This run uses the IHP SG13G2 PDK with a modified .lib file. The gates' delay, capacitance and power values were changed, so the results differ from those of the original IHP SG13G2. The other PDK files (.lef, .gds, wire RC) are unchanged.

==> src/rtl/id_ex_stage.sv <==
// ID/EX pipeline register with load-use hazard detection, flush/hold control,
// and EX/MEM, MEM/WB operand forwarding onto the ALU inputs.
module id_ex_stage #(
    parameter int REG_ADDR_W = 5,
    parameter int DATA_W     = 32,
    parameter int FUNC_W     = 6
) (
    input  logic                  clk,
    input  logic                  rst_n,
    input  logic                  id_valid,
    input  logic [REG_ADDR_W-1:0] id_rs,
    input  logic [REG_ADDR_W-1:0] id_rt,
    input  logic [REG_ADDR_W-1:0] id_rd,
    input  logic [DATA_W-1:0]     id_rs_val,
    input  logic [DATA_W-1:0]     id_rt_val,
    input  logic [DATA_W-1:0]     id_imm,
    input  logic                  id_use_imm,
    input  logic [FUNC_W-1:0]     id_func,
    input  logic                  id_reg_write,
    input  logic                  id_mem_read,
    input  logic                  id_mem_write,
    input  logic                  flush_i,
    input  logic                  stall_i,
    input  logic                  exmem_reg_write,
    input  logic [REG_ADDR_W-1:0] exmem_rd,
    input  logic [DATA_W-1:0]     exmem_result,
    input  logic                  memwb_reg_write,
    input  logic [REG_ADDR_W-1:0] memwb_rd,
    input  logic [DATA_W-1:0]     memwb_result,
    output logic                  id_stall,
    output logic                  ex_valid,
    output logic [DATA_W-1:0]     alu_a,
    output logic [DATA_W-1:0]     alu_b,
    output logic [FUNC_W-1:0]     ex_func,
    output logic [REG_ADDR_W-1:0] ex_rd,
    output logic                  ex_reg_write,
    output logic                  ex_mem_read,
    output logic                  ex_mem_write,
    output logic [DATA_W-1:0]     ex_store_data
);

    logic                  valid_q,    valid_d;
    logic [REG_ADDR_W-1:0] rs_q,       rs_d;
    logic [REG_ADDR_W-1:0] rt_q,       rt_d;
    logic [REG_ADDR_W-1:0] rd_q,       rd_d;
    logic [DATA_W-1:0]     rsVal_q,    rsVal_d;
    logic [DATA_W-1:0]     rtVal_q,    rtVal_d;
    logic [DATA_W-1:0]     imm_q,      imm_d;
    logic                  useImm_q,   useImm_d;
    logic [FUNC_W-1:0]     func_q,     func_d;
    logic                  regWrite_q, regWrite_d;
    logic                  memRead_q,  memRead_d;
    logic                  memWrite_q, memWrite_d;

    logic                  loadUse;
    logic [DATA_W-1:0]     fwdRs;
    logic [DATA_W-1:0]     fwdRt;

    // A store needs its rt data even when b comes from the immediate.
    always_comb begin
        loadUse = valid_q & memRead_q & (rd_q != '0) & id_valid &
                  ((rd_q == id_rs) |
                   ((rd_q == id_rt) & (~id_use_imm | id_mem_write)));
        id_stall = loadUse | stall_i;
    end

    always_comb begin
        valid_d    = valid_q;
        rs_d       = rs_q;
        rt_d       = rt_q;
        rd_d       = rd_q;
        rsVal_d    = rsVal_q;
        rtVal_d    = rtVal_q;
        imm_d      = imm_q;
        useImm_d   = useImm_q;
        func_d     = func_q;
        regWrite_d = regWrite_q;
        memRead_d  = memRead_q;
        memWrite_d = memWrite_q;
        if (stall_i) begin
            // Hold; a redirect arriving during a hold must be reasserted.
        end else if (flush_i || loadUse) begin
            valid_d    = 1'b0;
            rs_d       = '0;
            rt_d       = '0;
            rd_d       = '0;
            rsVal_d    = '0;
            rtVal_d    = '0;
            imm_d      = '0;
            useImm_d   = 1'b0;
            func_d     = '0;
            regWrite_d = 1'b0;
            memRead_d  = 1'b0;
            memWrite_d = 1'b0;
        end else begin
            valid_d    = id_valid;
            rs_d       = id_rs;
            rt_d       = id_rt;
            rd_d       = id_rd;
            rsVal_d    = id_rs_val;
            rtVal_d    = id_rt_val;
            imm_d      = id_imm;
            useImm_d   = id_use_imm;
            func_d     = id_func;
            regWrite_d = id_reg_write & id_valid;
            memRead_d  = id_mem_read  & id_valid;
            memWrite_d = id_mem_write & id_valid;
        end
    end

    always_ff @(posedge clk or negedge rst_n) begin
        if (!rst_n) begin
            valid_q    <= 1'b0;
            rs_q       <= '0;
            rt_q       <= '0;
            rd_q       <= '0;
            rsVal_q    <= '0;
            rtVal_q    <= '0;
            imm_q      <= '0;
            useImm_q   <= 1'b0;
            func_q     <= '0;
            regWrite_q <= 1'b0;
            memRead_q  <= 1'b0;
            memWrite_q <= 1'b0;
        end else begin
            valid_q    <= valid_d;
            rs_q       <= rs_d;
            rt_q       <= rt_d;
            rd_q       <= rd_d;
            rsVal_q    <= rsVal_d;
            rtVal_q    <= rtVal_d;
            imm_q      <= imm_d;
            useImm_q   <= useImm_d;
            func_q     <= func_d;
            regWrite_q <= regWrite_d;
            memRead_q  <= memRead_d;
            memWrite_q <= memWrite_d;
        end
    end

    // EX/MEM is the younger result, so it wins over MEM/WB; r0 is never forwarded.
    always_comb begin
        if (exmem_reg_write && (exmem_rd != '0) && (exmem_rd == rs_q)) begin
            fwdRs = exmem_result;
        end else if (memwb_reg_write && (memwb_rd != '0) && (memwb_rd == rs_q)) begin
            fwdRs = memwb_result;
        end else begin
            fwdRs = rsVal_q;
        end

        if (exmem_reg_write && (exmem_rd != '0) && (exmem_rd == rt_q)) begin
            fwdRt = exmem_result;
        end else if (memwb_reg_write && (memwb_rd != '0) && (memwb_rd == rt_q)) begin
            fwdRt = memwb_result;
        end else begin
            fwdRt = rtVal_q;
        end
    end

    always_comb begin
        ex_valid      = valid_q;
        ex_func       = func_q;
        ex_rd         = rd_q;
        ex_reg_write  = valid_q & regWrite_q;
        ex_mem_read   = valid_q & memRead_q;
        ex_mem_write  = valid_q & memWrite_q;
        alu_a         = fwdRs;
        alu_b         = useImm_q ? imm_q : fwdRt;
        ex_store_data = fwdRt;
    end

endmodule

==> config.mk <==
export PLATFORM = ihp-sg13g2
export DESIGN_NAME = id_ex_stage
export DESIGN_NICKNAME = d
export VERILOG_FILES = /design/src/rtl/id_ex_stage.sv
export SDC_FILE = /design/constraint.sdc
export NUM_CORES = 1
export LEC_CHECK = 0
export BUFFER_PORTS_ARGS = -buffer_cell sg13g2_buf_2
export CAP_MARGIN = 40
export CORE_ASPECT_RATIO = 1.4
export CORE_MARGIN = 22
export CORE_UTILIZATION = 47
export DETAILED_ROUTE_END_ITERATION = 7
export HOLD_SLACK_MARGIN = 0.02
export LIB_FILES = /design/modified/sg13g2_stdcell_typ_1p20V_25C.lib
export PLACE_DENSITY_LB_ADDON = 0.15
export SLEW_MARGIN = 30
export SYNTH_ARGS = -nofsm -noshare
export SYNTH_HDL_FRONTEND = slang
export SYNTH_SLANG_ARGS = --single-unit
==> constraint.sdc <==
create_clock -name clk -period 0.9 [get_ports clk]
set_input_delay 0.045 -clock clk [delete_from_list [all_inputs] [get_ports clk]]
set_output_delay 0.045 -clock clk [all_outputs]
set_load 0.01 [all_outputs]
==> ihp-sg13g2_excerpts/config.mk <==
# From ihp-sg13g2/config.mk (excerpt)
# The design's config.mk overrides what is set with ?=.
export DONT_USE_CELLS += \
sg13g2_lgcp_1 \
sg13g2_sighold \
sg13g2_slgcp_1 \
sg13g2_dfrbp_2
export IO_PLACER_V ?= Metal2
export IO_PLACER_H ?= Metal3
export MIN_ROUTING_LAYER    ?= Metal2
export MAX_ROUTING_LAYER    ?= Metal5
==> ihp-sg13g2_excerpts/tech.lef <==
# From ihp-sg13g2/lef/sg13g2_tech.lef (excerpt)
LAYER Metal1
  TYPE ROUTING ;
  DIRECTION HORIZONTAL ;
  PITCH 0.42 ;
  WIDTH 0.16 ;
END Metal1
LAYER Metal2
  TYPE ROUTING ;
  DIRECTION VERTICAL ;
  PITCH 0.48 ;
  WIDTH 0.20 ;
END Metal2
LAYER Metal3
  TYPE ROUTING ;
  DIRECTION HORIZONTAL ;
  PITCH 0.42 ;
  WIDTH 0.20 ;
END Metal3
LAYER Metal4
  TYPE ROUTING ;
  DIRECTION VERTICAL ;
  PITCH 0.48 ;
  WIDTH 0.20 ;
END Metal4
LAYER Metal5
  TYPE ROUTING ;
  DIRECTION HORIZONTAL ;
  PITCH 0.42 ;
  WIDTH 0.20 ;
END Metal5
# From ihp-sg13g2/lef/sg13g2_stdcell.lef (excerpt)
SITE CoreSite
  CLASS CORE ;
  SIZE 0.48 BY 3.78 ;
END CoreSite
==> ihp-sg13g2_excerpts/setRC.tcl <==
# From ihp-sg13g2/setRC.tcl (excerpt)
# Resistance in kohm and capacitance in pF, per um of wire. Final timing uses extracted values instead.
set_layer_rc -layer Metal2 -resistance 2.53519E-03 -capacitance 1.69121E-04
set_layer_rc -layer Metal3 -resistance 1.54329E-03 -capacitance 1.82832E-04
set_layer_rc -layer Metal4 -resistance 6.31424E-04 -capacitance 1.66454E-04
set_layer_rc -layer Metal5 -resistance 6.84051E-04 -capacitance 8.57431E-05
set_wire_rc -signal -resistance 2.07259E-03 -capacitance 1.73072E-04
set_wire_rc -clock -resistance 2.48603E-03 -capacitance 1.44812E-04
==> ihp-sg13g2_excerpts/modified/cells.lib <==
/* modified .lib: these are not the original PDK's values */
/* Excerpt of the modified library that the flow read. Cells: for some kinds of gate, the type with
   the most instances after synthesis of run 1. It also covers part of the worst setup path after
   synthesis of run 1. Delay tables are given for some arcs of that path, cut to the rows and
   columns near its slews and loads. Of an arc's conditions, only those that set its delay on the
   path are kept. Further tables are examples, with their first few index points only. Everything
   else is left out. */
/* /design/modified/sg13g2_stdcell_typ_1p20V_25C.lib (modified) */
library (sg13g2_stdcell_typ_1p20V_25C) {
  delay_model : table_lookup;
  capacitive_load_unit (1,pf);
  leakage_power_unit : "1pW";
  time_unit : "1ns";
  voltage_unit : "1V";
  nom_voltage : 1.2;
  power_lut_template (POWER_7x7ds1) {
    variable_1 : input_transition_time;
    variable_2 : total_output_net_capacitance;
  }
  lu_table_template (TIMING_DELAY_7x7ds1) {
    variable_1 : input_net_transition;
    variable_2 : total_output_net_capacitance;
  }
  power_lut_template (passive_POWER_7x1ds1) {
    variable_1 : input_transition_time;
  }
  cell (sg13g2_a21oi_1) {
    area : 9.072;
    cell_leakage_power : 113.332;
    pin (Y) {
      direction : "output";
      function : "!((A1*A2)+B1)";
      timing () {
        related_pin : "A2";
        timing_sense : negative_unate;
        timing_type : combinational;
        cell_fall (TIMING_DELAY_7x7ds1) {
          index_1 ("0.0186, 0.0966");
          index_2 ("0.001, 0.0234");
          values ( \
            "0.0310457, 0.0981525", \
            "0.0514929, 0.124664" \
          );
        }
      }
    }
    pin (A1) {
      direction : "input";
      capacitance : 0.00289336;
      rise_capacitance : 0.00286648;
      fall_capacitance : 0.00292024;
    }
    pin (A2) {
      direction : "input";
      capacitance : 0.00292751;
      rise_capacitance : 0.00297199;
      fall_capacitance : 0.00288303;
    }
    pin (B1) {
      direction : "input";
      capacitance : 0.00276316;
      rise_capacitance : 0.00283085;
      fall_capacitance : 0.00269548;
    }
  }
  cell (sg13g2_and2_1) {
    area : 9.072;
    cell_leakage_power : 191.278;
    pin (X) {
      direction : "output";
      function : "(A*B)";
      timing () {
        related_pin : "B";
        timing_sense : positive_unate;
        timing_type : combinational;
        cell_rise (TIMING_DELAY_7x7ds1) {
          index_1 ("0.0186, 0.0966");
          index_2 ("0.001, 0.0234, 0.039");
          values ( \
            "0.073699, 0.145295, 0.190629", \
            "0.105853, 0.178271, 0.223662" \
          );
        }
      }
    }
    pin (A) {
      direction : "input";
      capacitance : 0.0031782;
      rise_capacitance : 0.00318046;
      fall_capacitance : 0.00317593;
    }
    pin (B) {
      direction : "input";
      capacitance : 0.00317015;
      rise_capacitance : 0.00323687;
      fall_capacitance : 0.00310343;
    }
  }
  cell (sg13g2_and4_1) {
    area : 14.5152;
    pin (X) {
      direction : "output";
      function : "(A*B*C*D)";
      timing () {
        related_pin : "D";
        timing_sense : positive_unate;
        timing_type : combinational;
        cell_rise (TIMING_DELAY_7x7ds1) {
          index_1 ("0.0186, 0.0966, 0.174");
          index_2 ("0.001, 0.0234");
          values ( \
            "0.145256, 0.231416", \
            "0.174324, 0.260882", \
            "0.195673, 0.283319" \
          );
        }
      }
    }
    pin (A) {
      direction : "input";
      capacitance : 0.00296221;
      rise_capacitance : 0.0029455;
      fall_capacitance : 0.00297893;
    }
    pin (B) {
      direction : "input";
      capacitance : 0.00311974;
      rise_capacitance : 0.00316282;
      fall_capacitance : 0.00307664;
    }
    pin (C) {
      direction : "input";
      capacitance : 0.00311399;
      rise_capacitance : 0.00316871;
      fall_capacitance : 0.00305926;
    }
    pin (D) {
      direction : "input";
      capacitance : 0.00312394;
      rise_capacitance : 0.00319046;
      fall_capacitance : 0.0030574;
    }
  }
  cell (sg13g2_buf_1) {
    area : 7.2576;
    cell_leakage_power : 195.261;
    pin (X) {
      direction : "output";
      function : "A";
    }
    pin (A) {
      direction : "input";
      capacitance : 0.00203705;
      rise_capacitance : 0.00206346;
      fall_capacitance : 0.00201065;
    }
  }
  cell (sg13g2_buf_2) {
    area : 9.072;
    pin (X) {
      direction : "output";
      function : "A";
      timing () {
        related_pin : "A";
        timing_sense : positive_unate;
        timing_type : combinational;
        cell_rise (TIMING_DELAY_7x7ds1) {
          index_1 ("0.0186, 0.0966, 0.174");
          index_2 ("0.001, 0.0468");
          values ( \
            "0.0510222, 0.114844", \
            "0.0850926, 0.149898", \
            "0.107137, 0.17329" \
          );
        }
      }
    }
    pin (A) {
      direction : "input";
      capacitance : 0.00235733;
      rise_capacitance : 0.0023967;
      fall_capacitance : 0.00231797;
    }
  }
  cell (sg13g2_dfrbpq_1) {
    area : 48.9888;
    cell_leakage_power : 862.772;
    pin (Q) {
      direction : "output";
      function : "IQ";
      timing () {
        related_pin : "CLK";
        timing_sense : non_unate;
        timing_type : rising_edge;
        cell_rise (TIMING_DELAY_7x7ds1) {
          index_1 ("0.0186, 0.0966, 0.174");
          index_2 ("0.001, 0.0234");
          values ( \
            "0.0984766, 0.13958", \
            "0.122146, 0.163612", \
            "0.138318, 0.179707" \
          );
        }
      }
    }
    pin (CLK) {
      direction : "input";
      capacitance : 0.00312974;
      rise_capacitance : 0.00335537;
      fall_capacitance : 0.0028665;
      internal_power () {
        rise_power (passive_POWER_7x1ds1) {
          index_1 ("0.0186, 0.0966");
          values ( \
            "0.0101631, 0.00980766" \
          );
        }
      }
    }
    pin (D) {
      direction : "input";
      capacitance : 0.00160417;
      rise_capacitance : 0.00159277;
      fall_capacitance : 0.00161558;
    }
    pin (RESET_B) {
      direction : "input";
      capacitance : 0.00574793;
      rise_capacitance : 0.00575915;
      fall_capacitance : 0.00573857;
    }
    ff (IQ,IQN) {
      clear : "RESET_B'";
      clocked_on : "CLK";
      next_state : "D";
    }
  }
  cell (sg13g2_inv_1) {
    area : 5.4432;
    cell_leakage_power : 63.0032;
    pin (Y) {
      direction : "output";
      function : "!(A)";
      timing () {
        related_pin : "A";
        timing_sense : negative_unate;
        timing_type : combinational;
        cell_rise (TIMING_DELAY_7x7ds1) {
          index_1 ("0.0186, 0.0966");
          index_2 ("0.001, 0.0234");
          values ( \
            "0.0170687, 0.0704644", \
            "0.0330617, 0.105725" \
          );
        }
      }
    }
    pin (A) {
      direction : "input";
      capacitance : 0.00346961;
      rise_capacitance : 0.00353223;
      fall_capacitance : 0.00340701;
    }
  }
  cell (sg13g2_mux2_1) {
    area : 18.144;
    cell_leakage_power : 211.852;
    pin (X) {
      direction : "output";
      function : "(!S*A0)+(S*A1)";
      timing () {
        related_pin : "A0";
        timing_sense : positive_unate;
        timing_type : combinational;
        cell_rise (TIMING_DELAY_7x7ds1) {
          index_1 ("0.0186, 0.0966");
          index_2 ("0.001, 0.0234");
          values ( \
            "0.0458799, 0.0868911", \
            "0.0665036, 0.107708" \
          );
        }
      }
      internal_power () {
        related_pin : "S";
        rise_power (POWER_7x7ds1) {
          index_1 ("0.0186, 0.0966, 0.174");
          index_2 ("0.001, 0.0234, 0.039");
          values ( \
            "0.00853216, 0.00888993, 0.00891578", \
            "0.0084463, 0.00878593, 0.00884082", \
            "0.00841698, 0.00869005, 0.00874795" \
          );
        }
      }
    }
    pin (A0) {
      direction : "input";
      capacitance : 0.00241908;
      rise_capacitance : 0.00245602;
      fall_capacitance : 0.00238213;
    }
    pin (A1) {
      direction : "input";
      capacitance : 0.00250961;
      rise_capacitance : 0.0025464;
      fall_capacitance : 0.00247282;
    }
    pin (S) {
      direction : "input";
      capacitance : 0.00439377;
      rise_capacitance : 0.00443403;
      fall_capacitance : 0.00435351;
    }
  }
  cell (sg13g2_nand2_1) {
    area : 7.2576;
    cell_leakage_power : 122.681;
    pin (Y) {
      direction : "output";
      function : "!(A*B)";
      timing () {
        related_pin : "A";
        timing_sense : negative_unate;
        timing_type : combinational;
        cell_rise (TIMING_DELAY_7x7ds1) {
          index_1 ("0.0186, 0.0966, 0.174");
          index_2 ("0.001, 0.0234, 0.039");
          values ( \
            "0.0147667, 0.0564592, 0.0845624", \
            "0.0284086, 0.0841834, 0.113289", \
            "0.0352165, 0.10615, 0.138732" \
          );
        }
      }
    }
    pin (A) {
      direction : "input";
      capacitance : 0.00346312;
      rise_capacitance : 0.00351317;
      fall_capacitance : 0.00341306;
    }
    pin (B) {
      direction : "input";
      capacitance : 0.00357374;
      rise_capacitance : 0.00371524;
      fall_capacitance : 0.00343224;
    }
  }
  cell (sg13g2_nor4_1) {
    area : 10.8864;
    cell_leakage_power : 88.788;
    pin (Y) {
      direction : "output";
      function : "!(A+B+C+D)";
      timing () {
        related_pin : "A";
        timing_sense : negative_unate;
        timing_type : combinational;
        cell_rise (TIMING_DELAY_7x7ds1) {
          index_1 ("0.0186, 0.0966, 0.174");
          index_2 ("0.001, 0.0234");
          values ( \
            "0.0903786, 0.29843", \
            "0.110106, 0.318765", \
            "0.123249, 0.333826" \
          );
        }
      }
    }
    pin (A) {
      direction : "input";
      capacitance : 0.00319582;
      rise_capacitance : 0.00315907;
      fall_capacitance : 0.00323257;
    }
    pin (B) {
      direction : "input";
      capacitance : 0.00321321;
      rise_capacitance : 0.00320344;
      fall_capacitance : 0.00322297;
    }
    pin (C) {
      direction : "input";
      capacitance : 0.00318039;
      rise_capacitance : 0.0031952;
      fall_capacitance : 0.00316557;
    }
    pin (D) {
      direction : "input";
      capacitance : 0.00303087;
      rise_capacitance : 0.00312917;
      fall_capacitance : 0.00293258;
    }
  }
  cell (sg13g2_o21ai_1) {
    area : 9.072;
    cell_leakage_power : 158.3;
    pin (Y) {
      direction : "output";
      function : "!((A1+A2)*B1)";
      timing () {
        related_pin : "A1";
        timing_sense : negative_unate;
        timing_type : combinational;
        cell_rise (TIMING_DELAY_7x7ds1) {
          index_1 ("0.0186, 0.0966");
          index_2 ("0.001, 0.0234, 0.039");
          values ( \
            "0.0387681, 0.129704, 0.191971", \
            "0.055302, 0.148499, 0.21093" \
          );
        }
      }
      internal_power () {
        related_pin : "B1";
        rise_power (POWER_7x7ds1) {
          index_1 ("0.0186, 0.0966, 0.174");
          index_2 ("0.001, 0.0234, 0.039");
          values ( \
            "0.00177792, 0.00231708, 0.00230907", \
            "0.00161691, 0.00206929, 0.0021102", \
            "0.00177258, 0.00191743, 0.00206058" \
          );
        }
      }
    }
    pin (A1) {
      direction : "input";
      capacitance : 0.00384357;
      rise_capacitance : 0.00394917;
      fall_capacitance : 0.00373797;
    }
    pin (A2) {
      direction : "input";
      capacitance : 0.00380828;
      rise_capacitance : 0.0040214;
      fall_capacitance : 0.00359517;
    }
    pin (B1) {
      direction : "input";
      capacitance : 0.00365898;
      rise_capacitance : 0.00376157;
      fall_capacitance : 0.00355639;
    }
  }
  cell (sg13g2_or2_1) {
    area : 9.072;
    cell_leakage_power : 204.513;
    pin (X) {
      direction : "output";
      function : "(A+B)";
      timing () {
        related_pin : "A";
        timing_sense : positive_unate;
        timing_type : combinational;
        cell_rise (TIMING_DELAY_7x7ds1) {
          index_1 ("0.0186, 0.0966, 0.174");
          index_2 ("0.001, 0.0234");
          values ( \
            "0.0315654, 0.068511", \
            "0.052377, 0.0896157", \
            "0.0657983, 0.103524" \
          );
        }
      }
    }
    pin (A) {
      direction : "input";
      capacitance : 0.00320937;
      rise_capacitance : 0.00319709;
      fall_capacitance : 0.00322165;
    }
    pin (B) {
      direction : "input";
      capacitance : 0.00298626;
      rise_capacitance : 0.00305365;
      fall_capacitance : 0.00291885;
    }
  }
  cell (sg13g2_xnor2_1) {
    area : 14.5152;
    pin (Y) {
      direction : "output";
      function : "!(A^B)";
      timing () {
        related_pin : "B";
        timing_sense : positive_unate;
        timing_type : combinational;
        when : "A";
        cell_rise (TIMING_DELAY_7x7ds1) {
          index_1 ("0.0186, 0.0966, 0.174");
          index_2 ("0.001, 0.0234");
          values ( \
            "0.0415239, 0.0822866", \
            "0.0612019, 0.102884", \
            "0.0742242, 0.116451" \
          );
        }
      }
    }
    pin (A) {
      direction : "input";
      capacitance : 0.00685858;
      rise_capacitance : 0.00689908;
      fall_capacitance : 0.00681809;
    }
    pin (B) {
      direction : "input";
      capacitance : 0.00620774;
      rise_capacitance : 0.00623372;
      fall_capacitance : 0.00618175;
    }
  }
  cell (sg13g2_xor2_1) {
    area : 14.5152;
    cell_leakage_power : 212.54;
    pin (X) {
      direction : "output";
      function : "(A^B)";
    }
    pin (A) {
      direction : "input";
      capacitance : 0.00700923;
      rise_capacitance : 0.00709265;
      fall_capacitance : 0.00692579;
    }
    pin (B) {
      direction : "input";
      capacitance : 0.00626544;
      rise_capacitance : 0.00636446;
      fall_capacitance : 0.00616643;
    }
  }
}
Results with the modified .lib:
* After elaboration in Yosys (flattened, before gate mapping)
Index checks and enable logic that the tools add are counted.
W data, S select, Z words.
** Operators by class
- Bitwise logic cells :: 14
- Eq/ne operators :: 6
- Reduce and logical (&&, ||, !) cells :: 10
- Multiplexer cells :: 17
** Operators with widths (number)
- $mux W32 :: 8
- $eq A5 B5 Y1 :: 6
- $mux W5 :: 3
- $reduce_bool A5 Y1 :: 3
- $and A1 B1 Y1 :: 10
- $logic_and A1 B1 Y1 :: 6
- $mux W6 :: 1
- $mux W1 :: 5
- $or A1 B1 Y1 :: 3
- $logic_or A1 B1 Y1 :: 1
- $not A1 Y1 :: 1
** Storage, ports and cells
- Register bits after elaboration :: 122
- Bits of input ports :: 202
- Word-level logic and storage cells :: 59
- Output and inout port bits :: 112

* Logic depth before layout (Yosys ltp)
Gate-level depths: netlist of run 1.
- Depth in word-level cells :: 7
- Gate-level depth with buffers :: 8
- Depth with buffers taken out :: 5

* Worst setup path before layout of run 1
No wires, ideal clock.
- Path type :: flip-flop to output port
- Start :: register rt_q[4]
- End :: output ex_store_data[10]
- Path slack :: -6 ps
- Cell stages (with the launch flop) :: 9
- Arrival time :: 861 ps
- Data required time :: 855 ps
- Buffers on the path :: 4
- Path through :: dfrbpq_1 -> xnor2_1 -> and4_1 -> buf_2 -> and2_1 -> buf_2 -> buf_2 -> buf_2 -> a21oi_1
** On the way
- Word-level cells in the longest chain between the ends :: 4
- Elaborated cells between the ends (all ways) :: 6
- Classes of those cells :: 2 x eq/ne; 2 x mux; 2 x reduce/logical
** RTL lines
- start: declaration :: line 44 : logic [REG_ADDR_W-1:0] rt_q, rt_d;
- start signal: assignment :: line 128 : rt_q <= rt_d;
- $eq A5 B5 Y1 :: line 153 : end else if (memwb_reg_write && (memwb_rd != '0) && (memwb_rd == rt_q)) begin
- $logic_and A1 B1 Y1 :: line 153
- $mux W32 :: line 153
- $mux W32 * :: line 151 : if (exmem_reg_write && (exmem_rd != '0) && (exmem_rd == rt_q)) begin
- end: declaration :: line 39 : output logic [DATA_W-1:0] ex_store_data
Mark *: on every way between the ends. The rest lies on a longest branch, timed or not.

* Final worst setup path of run 1
- Start :: register rt_q[1]
- End :: output alu_b[16]
** On the way
- Word-level cells in the longest chain between the ends :: 5
- Elaborated cells between the ends (all ways) :: 7
- Classes of those cells :: 2 x eq/ne; 3 x mux; 2 x reduce/logical
** RTL lines
- $eq A5 B5 Y1 :: line 153
- $logic_and A1 B1 Y1 :: line 153
- $mux W32 :: line 153
- $mux W32 * :: line 151
- $mux W32 * :: line 168 : alu_b = useImm_q ? imm_q : fwdRt;
- end: declaration :: line 33 : output logic [DATA_W-1:0] alu_b,
Marks and branches as above.

* Use of the excerpt's cells after synthesis of run 1
** Cells by type
- o21ai_1 :: number 181, total area 1642.0 µm²
- nand2_1 :: number 160, total area 1161.2 µm²
- dfrbpq_1 :: number 122, total area 5976.6 µm²
- inv_1 :: number 71, total area 386.5 µm²
- mux2_1 :: number 68, total area 1233.8 µm²
- buf_1 :: number 61, total area 442.7 µm²
- a21oi_1 :: number 57, total area 517.1 µm²
- xor2_1 :: number 21, total area 304.8 µm²
- buf_2 :: number 19, total area 172.4 µm²
- nor4_1 :: number 9, total area 98.0 µm²
- xnor2_1 :: number 7, total area 101.6 µm²
- and2_1 :: number 5, total area 45.4 µm²
- or2_1 :: number 2, total area 18.1 µm²
- and4_1 :: number 1, total area 14.5 µm²
- types not in the excerpt (13) :: number 179, total area 1897.5 µm²
- all cells :: number 963, total area 14012.3 µm²

* Cell delays on the worst setup path before layout of run 1
No wires, ideal clock.
** Launch
- Path type :: flip-flop to output port
- Clock arrival at the launching flip-flop :: 0.0000 ns
** Arc by arc
- dfrbpq_1 :: arc CLK to Q, transitions rise to rise, input slew 0.0000 ns, load capacitance 0.0168 pF, cell delay 0.1218 ns
- xnor2_1 :: arc B to Y, transitions rise to rise, input slew 0.0491 ns, load capacitance 0.0032 pF, cell delay 0.0532 ns
- and4_1 :: arc D to X, transitions rise to rise, input slew 0.0375 ns, load capacitance 0.0024 pF, cell delay 0.1577 ns
- buf_2 :: arc A to X, transitions rise to rise, input slew 0.0380 ns, load capacitance 0.0192 pF, cell delay 0.0850 ns
- and2_1 :: arc B to X, transitions rise to rise, input slew 0.0463 ns, load capacitance 0.0024 pF, cell delay 0.0896 ns
- buf_2 :: arc A to X, transitions rise to rise, input slew 0.0258 ns, load capacitance 0.0145 pF, cell delay 0.0730 ns
- buf_2 :: arc A to X, transitions rise to rise, input slew 0.0377 ns, load capacitance 0.0286 pF, cell delay 0.0979 ns
- buf_2 :: arc A to X, transitions rise to rise, input slew 0.0628 ns, load capacitance 0.0297 pF, cell delay 0.1107 ns
- a21oi_1 :: arc A2 to Y, transitions rise to fall, input slew 0.0653 ns, load capacitance 0.0100 pF, cell delay 0.0717 ns
** End of the path
- Arrival time :: 0.8606 ns
- Data required time :: 0.8550 ns
- Path slack :: -0.0056 ns

Results with the modified .lib:
==> impl_metrics.env, run 1 <==
export IMPL_rsz0062_at_grt="true"
export IMPL_firstDrtPassIters=5
export IMPL_yosysWarnings=1
export IMPL_io_pins=314
export IMPL_multi_input_area_um2=7170
export IMPL_crit_path_end_kind="primary output"
export IMPL_cts_sinks=122
export IMPL_setup_viol=216
export IMPL_synth_compound_area_share_pct=19.6
export IMPL_rows=53
export IMPL_taps=0
export IMPL_grt_pass1_wl_um=72600
export IMPL_avgRoutedWirePerCell_um=31.0
export IMPL_seqPwrFrac_pct=39.7
export IMPL_skew_ns=0.00746
export IMPL_p_comb_share_pct=19.2
export IMPL_synth_top_area_share_pct=42.7
export IMPL_p_total_mw=18.6
export IMPL_mostFrequentLayoutCell="buf_2"
export IMPL_finalCritPeriodShare_pct=148
export IMPL_layout_nets=1801
export IMPL_clockBufferDepth=3
export IMPL_yosysTopAreaCell="dfrbpq_1"
export IMPL_yosys_area_share_simple_pct=18.2
export IMPL_crit_fanout=7
export IMPL_switching_share_pct=21.3
export IMPL_area_growth_pct=73.6
export IMPL_synthCells=963
export IMPL_fmax_mhz=752
export IMPL_path_clk_slew_ns=0.02
export IMPL_arrival_ns=1.28
export IMPL_ys_ff_latch=122
export IMPL_wl_metal3_um=20000
export IMPL_clock_latency_ns=0.32
export IMPL_grt_max_degree=17
export IMPL_ant_nets=0
export IMPL_outcome="finished with violations"
export IMPL_first_iter_violations=735
export IMPL_regArea_um2=5990
export IMPL_portBuffers=313
export IMPL_place_area_um2=18700
export IMPL_htreeDepth=5
export IMPL_gp_congestion=0.603
export IMPL_ir_drop_v=0.0132
export IMPL_post_layout_nonfiller_instances=1603
export IMPL_synth_xor_area_share_pct=2.90
export IMPL_wl_um=49700
export IMPL_criticalPathCategory="reg -> out"
export IMPL_die_area_um2=47200
export IMPL_placed_cells=1402
export IMPL_worst_pin_slew_ns=0.233
export IMPL_powerDensity_nw_per_um2=766
export IMPL_synthTopCellsByArea="dfrbpq_1, o21ai_1, mux2_1"
export IMPL_mappedNetlistArea_um2=14000
export IMPL_dpl_hpwl_um=34800
export IMPL_wl_metal4_um=3550
export IMPL_pre_cts_ws_ns=-0.135
export IMPL_final_area_um2=24300
export IMPL_via_per_inst=6.07
export IMPL_maxSlewViolCount=0
export IMPL_layout_drive_gt1_share_pct=35.1
export IMPL_fill_cells=985
export IMPL_muxShareOfSynthArea_pct=8.81
export IMPL_wl_metal2_um=26100
export IMPL_grt_usage_pct=13.7
export IMPL_relSlewSlack_pct=90.7
export IMPL_drc=0
export IMPL_leakage_nw=890
export IMPL_period_needed_ns=1.33
export IMPL_grt_overflow_total=0
export IMPL_p_clk_share_pct=41.1
export IMPL_drv_fanout=1
export IMPL_grt_pass1_vias=9638
export IMPL_setup_slack_ns=-0.430
export IMPL_start_kind="register"
export IMPL_synthDistinctLibCells=27
export IMPL_die_height_um=248
export IMPL_syn_nets=1165
export IMPL_initial_core_util_pct=48.1
export IMPL_postLayoutCoreUtil_pct=83.5
export IMPL_die_x_um=190
export IMPL_critical_path_required_ns=0.85
export IMPL_root_buffer="buf_8"
export IMPL_n_antenna_cell=0
export IMPL_maxCapViolCount=0
export IMPL_postSynthAreaPerCell_um2=14.6
export IMPL_min_path_type="in -> reg"
export IMPL_vias=9735
export IMPL_antenna_found_initial=0
export IMPL_synth_seq_area_share_pct=42.7
export IMPL_violations="max-fanout violations, negative setup slack"
export IMPL_p_switching_mw=3.97
export IMPL_hold_violations=0
export IMPL_synth_comb_area_leader="compound AO/OA/AOI/OAI gates"
export IMPL_p_int_mw=14.7
export IMPL_cts_buffers=49
export IMPL_cts_tree="done"
export IMPL_layout_common_cells="buf_2, o21ai_1, nand2_1"
export IMPL_core_um2=29100
[worst max-delay path, stage by stage, from the launching register on]
cell and delay (ns):
dfrbpq_2 0.12, or2_1 0.06, a221oi_1 0.16, and2_2 0.20
buf_8 0.09, buf_16 0.06, a221oi_1 0.09, o21ai_1 0.08
buf_2 0.09
[cell usage after synthesis]
master / number
o21ai_1: 181
nand2_1: 160
dfrbpq_1: 122
nand2b_1: 121
inv_1: 71
mux2_1: 68
buf_1: 61
a21oi_1: 57
a221oi_1: 30
xor2_1: 21
buf_2: 19
a22oi_1: 9
nor4_1: 9
xnor2_1: 7
and2_1: 5
a21o_1: 4
buf_4: 4
buf_8: 2
nand3_1: 2
nor4_2: 2
or2_1: 2
and4_1: 1
nand3b_1: 1
nand4_1: 1
nor2_1: 1
nor2b_1: 1
nor3_1: 1
[cell families after synthesis]
logic type                after synthesis
AOI/OAI and AO/OA                     281
xor gates and xnor gates               28
buffers and inverters                 157
DFF                                   122
muxes                                  68
and+or+nand+nor                       307
[cell type report]
type	instances	area share (%)
multi-input cells	684	29.5
clock buffers	55	6.54
repair buffers	671	37.8
inverters	71	1.59
flip-flops and latches	122	24.6
[sequential cells by signal, indices dropped and copies added (netlist names), 5 cells and up]
signal	cells
imm_q	32
rt_q	5
rtVal_q	32
rsVal_q	32
rs_q	5
ex_rd	5
ex_func	6
[per-layer routing]
metal / part of all wire (%) / vias to the layer above / global-route usage [%]
Metal2: 52 / 4622 / 36.0
Metal4: 7.1 / 0 / 1.21
Metal1: - / 4616 / -
Metal5: 0 / - / 0
Metal3: 40 / 497 / 19.6
[per-stage QoR]
stage / setup TNS (ns) / hold WS (ns)
after floorplan: -0.112 / 0.106
after global placement: -6.99 / 0.166
after detailed placement: -9.27 / 0.168
after CTS: -34.95 / 0.0384
after global routing: -56.18 / 0.0408
final: -41.23 / 0.0622
[worst paths after layout]
kind	slack (ns)	depth (start not counted)	to	startpoint
max in group asynchronous	0.28	4	rsVal_q[16]	rst_n
max reg2reg	-0.11	10	rsVal_q[27]	ex_rd[2]
min in group asynchronous	0.27	2	rsVal_q[23]	rst_n
min reg2reg	0.17	2	rsVal_q[23]	rsVal_q[23]
min	0.06	5	regWrite_q	id_valid
max	-0.43	8	alu_b[16]	rt_q[1]
[power groups by stage]
| stage | Clock [mW] | Sequential [mW] | Combinational (mW) |
|---|---|---|---|
| floorplan | 0 | 7.37 | 1.17 |
| detailed placement | 0 | 7.41 | 2.61 |
| global route | 7.96 | 7.42 | 3.79 |
| finish | 7.67 | 7.39 | 3.57 |
| CTS | 7.64 | 7.38 | 3.31 |
| global placement | 0 | 7.41 | 2.57 |
[what timing repair did]
action | CTS | global route
pin swaps | 157 | 32
resized for setup | 123 | 49
hold buffers | 126 | 0
endpoints found under the setup margin | 163 | 216
hold endpoints to repair | 123 | 0
setup buffers | 17 | 6
No activity file was read; power rests on OpenSTA's default activity.
==> inputs of run 2 (changes only) <==
--- a/config.mk
+++ b/config.mk
@@ -9,7 +9,7 @@
 export CAP_MARGIN = 40
 export CORE_ASPECT_RATIO = 1.4
 export CORE_MARGIN = 22
-export CORE_UTILIZATION = 47
+export CORE_UTILIZATION = 52
 export DETAILED_ROUTE_END_ITERATION = 7
 export HOLD_SLACK_MARGIN = 0.02
 export LIB_FILES = /design/modified/sg13g2_stdcell_typ_1p20V_25C.lib
==> constraint.sdc (replaced) <==
create_clock -name clk -period 1.41 [get_ports clk]
set_input_delay 0.0705 -clock clk [delete_from_list [all_inputs] [get_ports clk]]
set_output_delay 0.0705 -clock clk [all_outputs]
set_load 0.01 [all_outputs]
Results with the modified .lib:
==> impl_metrics.env, run 2 (synthesis gave the netlist of run 1 again) <==
export IMPL_firstDrtPassIters=4
export IMPL_grt_pass1_wl_um=66700
export IMPL_clockBufferDepth=3
export IMPL_htreeDepth=5
export IMPL_cp_top_family="buffers and inverters"
export IMPL_vias=9261
export IMPL_powerDensity_nw_per_um2=534
export IMPL_outcome="finished with violations"
export IMPL_place_area_um2=17300
export IMPL_setup_viol=0
export IMPL_rows=51
export IMPL_cp_startpoint="rt_q[0]"
export IMPL_antenna_found_initial=0
export IMPL_slowest_stage="nor4_1"
export IMPL_root_buffer="buf_8"
export IMPL_drv_fanout=1
export IMPL_die_area_um2=43500
export IMPL_arrival_ns=1.28
export IMPL_largestRegisters="imm_q x32, rsVal_q x32, rtVal_q x32"
export IMPL_r2r_slack_ns=0.23
export IMPL_cts_tree="done"
export IMPL_taps=0
export IMPL_crit_path_cell_trace="xor2_1 > buf_1 > buf_1 > buf_1 > buf_1 > nor4_1 > a22oi_1 > a22oi_1 > mux2_1 > buf_2"
export IMPL_layout_nets=1730
export IMPL_avgRoutedWirePerCell_um=29.5
export IMPL_final_area_um2=21300
export IMPL_grt_usage_pct=13.6
export IMPL_skew_ns=0.00538
export IMPL_die_height_um=238
export IMPL_period_needed_ns=1.35
export IMPL_relSlewSlack_pct=90.0
export IMPL_grt_overflow_total=0
export IMPL_hold_start="stall_i"
export IMPL_ant_nets=0
export IMPL_ir_drop_v=0.00950
export IMPL_wl_metal4_um=3010
export IMPL_fmax_mhz=743
export IMPL_portBuffers=313
export IMPL_gp_congestion=0.607
export IMPL_violations="max-fanout violations"
export IMPL_crit_fanout=3
export IMPL_crit_path_end_kind="primary output"
export IMPL_maxCapViolCount=0
export IMPL_worst_pin_slew_ns=0.249
export IMPL_hold_violations=0
export IMPL_min_to="rsVal_q[3]"
export IMPL_min_path_type="in -> reg"
export IMPL_clock_latency_ns=0.31
export IMPL_min_path_cells=4
export IMPL_dpl_hpwl_um=33400
export IMPL_finalCritPeriodShare_pct=95.4
export IMPL_wl_metal2_um=23000
export IMPL_io_pins=314
export IMPL_critical_path_required_ns=1.34
export IMPL_die_x_um=183
export IMPL_first_iter_violations=737
export IMPL_layout_drive_gt1_share_pct=27.7
export IMPL_n_antenna_cell=0
export IMPL_dr_max_layer_used="Metal5"
export IMPL_grt_pass1_vias=9206
export IMPL_maxSlewViolCount=0
export IMPL_critPathMostFrequentCell="buf_1"
export IMPL_timing_rr_end="imm_q[12]"
export IMPL_initial_core_util_pct=52.6
export IMPL_via_per_inst=6.05
export IMPL_path_buf_inv=5
export IMPL_cts_sinks=122
export IMPL_rr_worst_depth=8
export IMPL_criticalPathCategory="reg -> out"
export IMPL_start_kind="register"
export IMPL_setup_slack_ns=0.0642
export IMPL_leakage_nw=759
export IMPL_wl_metal3_um=19200
export IMPL_area_growth_pct=51.7
export IMPL_crit_path_max_incr_delay_ns=0.17
export IMPL_grt_max_degree=17
export IMPL_core_um2=26600
export IMPL_mostFrequentLayoutCell="buf_2"
export IMPL_r2r_start="ex_rd[1]"
export IMPL_path_clk_slew_ns=0.02
export IMPL_pre_cts_ws_ns=0.157
export IMPL_layout_common_cells="buf_2, o21ai_1, nand2_1"
export IMPL_wl_um=45200
export IMPL_cts_buffers=49
export IMPL_drc=0
run 2: changes by cell type in the layout (fill, tap and decap cells not counted), sizes merged:
cell	delta
buf	-72
dlygate4sd3	+1
run 2: area by class of cell:
type	instances	area, um^2
clock buffers	55	1590
flip-flops and latches	122	5980
repair buffers	600	6370
fillers	1046	5390
inverters	71	386
multi-input cells	684	6940
run 2: report_power, final:
group | internal (mW) | switching [mW]
clock | 3.50 | 1.35
sequential | 4.60 | 0.124
combinational | 0.889 | 0.894
run 2: repair_timing:
item / CTS / global route
endpoints found under the hold margin: 122 / 0
hold buffers: 127 / 0
setup buffers: 5 / 10
pin swaps: 2 / 9
endpoints found under the setup margin: 59 / 77
resized for setup: 21 / 28
run 2: worst register-to-register path: cells and delay by family, from the launching register on:
family	cells	stage delay, ns
buf+inv	3	0.44
flops	1	0.15
compound gates	3	0.30
xor+xnor	1	0.07
simple gates	1	0.15
run 2: worst max-delay path by stage:
stage                         to  slack (ns)  depth (start not counted)
2_1_floorplan  ex_store_data[10]        0.48                          8
3_3_place_gp           alu_b[18]        0.18                          9
3_5_place_dp           alu_b[18]        0.16                          9
4_1_cts                alu_b[21]       0.002                          9
5_1_grt                alu_b[25]       -0.03                         10
6_report               alu_b[25]        0.06                         10
run 2: routing by layer:
metal / vias up / global-route usage [%]
Metal5: - / 0
Metal4: 10 / 1.07
Metal3: 396 / 20.2
Metal2: 4376 / 35.0
Metal1: 4479 / -
run 2: metrics by stage:
step	power, mW	setup TNS [ns]	utilization [%]	std cells	hold slack (ns)
final	11.4	0	79.8	1532	0.0500
after global routing	11.7	-0.185	79.8	1532	0.0390
after CTS	11.3	0	79.0	1522	0.0262
after detailed placement	6.21	0	64.8	1335	0.169
after global placement	6.18	0	64.8	1335	0.166
after floorplan	5.45	0	-	963	0.132
==> inputs of run 3 (changes only) <==
--- a/config.mk
+++ b/config.mk
@@ -11,7 +11,7 @@
 export CORE_MARGIN = 22
 export CORE_UTILIZATION = 52
 export DETAILED_ROUTE_END_ITERATION = 7
-export HOLD_SLACK_MARGIN = 0.02
+export HOLD_SLACK_MARGIN = 0.1
 export LIB_FILES = /design/modified/sg13g2_stdcell_typ_1p20V_25C.lib
 export PLACE_DENSITY_LB_ADDON = 0.15
 export SLEW_MARGIN = 30
Results with the modified .lib:
==> impl_metrics.env, run 3 (synthesis gave the netlist of run 1 again) <==
export IMPL_dpl_hpwl_um=33400
export IMPL_path_buf_inv=5
export IMPL_die_x_um=183
export IMPL_crit_path_cell_trace="xor2_1 > buf_1 > buf_1 > buf_1 > buf_1 > nor4_1 > a22oi_1 > a22oi_1 > mux2_1 > buf_2"
export IMPL_outcome="finished with violations"
export IMPL_post_layout_nonfiller_instances=1554
export IMPL_placed_cells=1335
export IMPL_min_path_type="reg -> reg"
export IMPL_crit_fanout=3
export IMPL_gp_congestion=0.607
export IMPL_grt_usage_pct=13.8
export IMPL_p_total_mw=11.4
export IMPL_initial_core_util_pct=52.6
export IMPL_mostFrequentLayoutCell="buf_2"
export IMPL_grt_max_degree=17
export IMPL_critPathMostFrequentCell="buf_1"
export IMPL_postLayoutCoreUtil_pct=81.0
export IMPL_pre_cts_ws_ns=0.157
export IMPL_via_per_inst=6.09
export IMPL_slowest_stage="nor4_1"
export IMPL_critical_path_required_ns=1.34
export IMPL_drc=0
export IMPL_arrival_ns=1.29
export IMPL_wl_um=46200
export IMPL_final_area_um2=21600
export IMPL_violations="max-fanout violations"
export IMPL_firstDrtPassIters=5
export IMPL_timing_hold_ws_ns=0.174
export IMPL_vias=9468
export IMPL_crit_path_end_kind="primary output"
export IMPL_p_int_mw=9.02
export IMPL_die_height_um=238
export IMPL_maxSlewViolCount=0
export IMPL_fmax_mhz=737
export IMPL_layout_nets=1752
export IMPL_leakage_nw=754
export IMPL_n_antenna_cell=0
export IMPL_largestRegisters="imm_q x32, rsVal_q x32, rtVal_q x32"
export IMPL_cts_sinks=122
export IMPL_worst_pin_slew_ns=0.254
export IMPL_period_needed_ns=1.36
export IMPL_die_area_um2=43500
export IMPL_p_switching_mw=2.40
export IMPL_crit_path_max_incr_delay_ns=0.17
export IMPL_antenna_found_initial=0
export IMPL_rows=51
export IMPL_layout_common_cells="buf_2, o21ai_1, nand2_1"
export IMPL_portBuffers=313
export IMPL_grt_pass1_wl_um=67700
export IMPL_clock_latency_ns=0.32
export IMPL_grt_util_metal2_pct=35.6
export IMPL_setup_tns_ns=0
export IMPL_maxCapViolCount=0
export IMPL_layout_drive_gt1_share_pct=27.4
export IMPL_seqPwrFrac_pct=41.3
export IMPL_cts_buffers=49
export IMPL_taps=0
export IMPL_use_metal3_pct=20.2
export IMPL_hold_violations=0
export IMPL_ir_drop_v=0.00843
export IMPL_first_iter_violations=858
export IMPL_io_pins=314
export IMPL_grt_overflow_total=0
export IMPL_root_buffer="buf_8"
export IMPL_powerDensity_nw_per_um2=529
export IMPL_setup_viol=0
export IMPL_ant_nets=0
export IMPL_htreeDepth=5
export IMPL_p_clk_share_pct=42.7
export IMPL_p_comb_share_pct=16.0
export IMPL_core_um2=26600
export IMPL_place_area_um2=17300
export IMPL_busiest_layer="Metal2"
export IMPL_fill_cells=1008
export IMPL_clockBufferDepth=3
export IMPL_path_clk_slew_ns=0.02
export IMPL_setup_slack_ns=0.0528
export IMPL_drv_fanout=1
export IMPL_avgRoutedWirePerCell_um=29.7
export IMPL_cp_top_family="buffers and inverters"
export IMPL_start_kind="register"
export IMPL_area_growth_pct=54.0
export IMPL_metal4_usage_pct=1.24
export IMPL_finalCritPeriodShare_pct=96.3
export IMPL_relSlewSlack_pct=89.9
export IMPL_switching_share_pct=21.0
export IMPL_cts_tree="done"
export IMPL_criticalPathCategory="reg -> out"
export IMPL_skew_ns=0.00669
export IMPL_grt_pass1_vias=9308
## run 3: final timing paths
path | startpoint | endpoint | slack [ns] | depth (start not counted)
worst max-delay path | rt_q[0] | alu_b[25] | 0.05 | 10
worst min-delay path | rsVal_q[7] | rsVal_q[7] | 0.17 | 2
worst max register to register | ex_rd[1] | imm_q[10] | 0.08 | 8
worst min register to register | rsVal_q[7] | rsVal_q[7] | 0.17 | 2
max in group asynchronous | rst_n | imm_q[4] | 0.68 | 4
min in group asynchronous | rst_n | rtVal_q[26] | 0.39 | 3
## run 3: tightest hold or removal path: cells and delay by family (launching register included)
family	cells	cell delay, ns
flops	1	0.11
simple gates	1	0.02
compound gates	1	0.02
## run 3: timing repair
item / in CTS / in global routing
endpoints found under the setup margin: 59 / 79
setup buffers: 5 / 14
hold buffers: 145 / 0
pin swaps: 2 / 9
endpoints found under the hold margin: 133 / 0
gates resized for setup: 21 / 30
## run 3: power groups by stage
| stage | Clock, mW | Sequential, mW | Combinational, mW |
|---|---|---|---|
| final | 4.87 | 4.72 | 1.83 |
| after floorplan | 0 | 4.70 | 0.747 |
| after detailed placement | 0 | 4.74 | 1.47 |
| after global routing | 5.07 | 4.74 | 1.97 |
| after global placement | 0 | 4.74 | 1.45 |
| after CTS | 4.88 | 4.72 | 1.75 |
## run 3: final cells by class
cell class	count	area, um^2	share of cell area [%]
flip-flops and latches	122	5980	27.7
multi-input cells	684	6940	32.1
repair buffers	622	6690	31.0
inverters	71	386	1.79
clock buffers	55	1590	7.37
## run 3: layer usage
metal	wire (um)	vias up
Metal1	-	4525
Metal5	75	-
Metal4	3310	4
Metal3	19300	483
Metal2	23500	4456
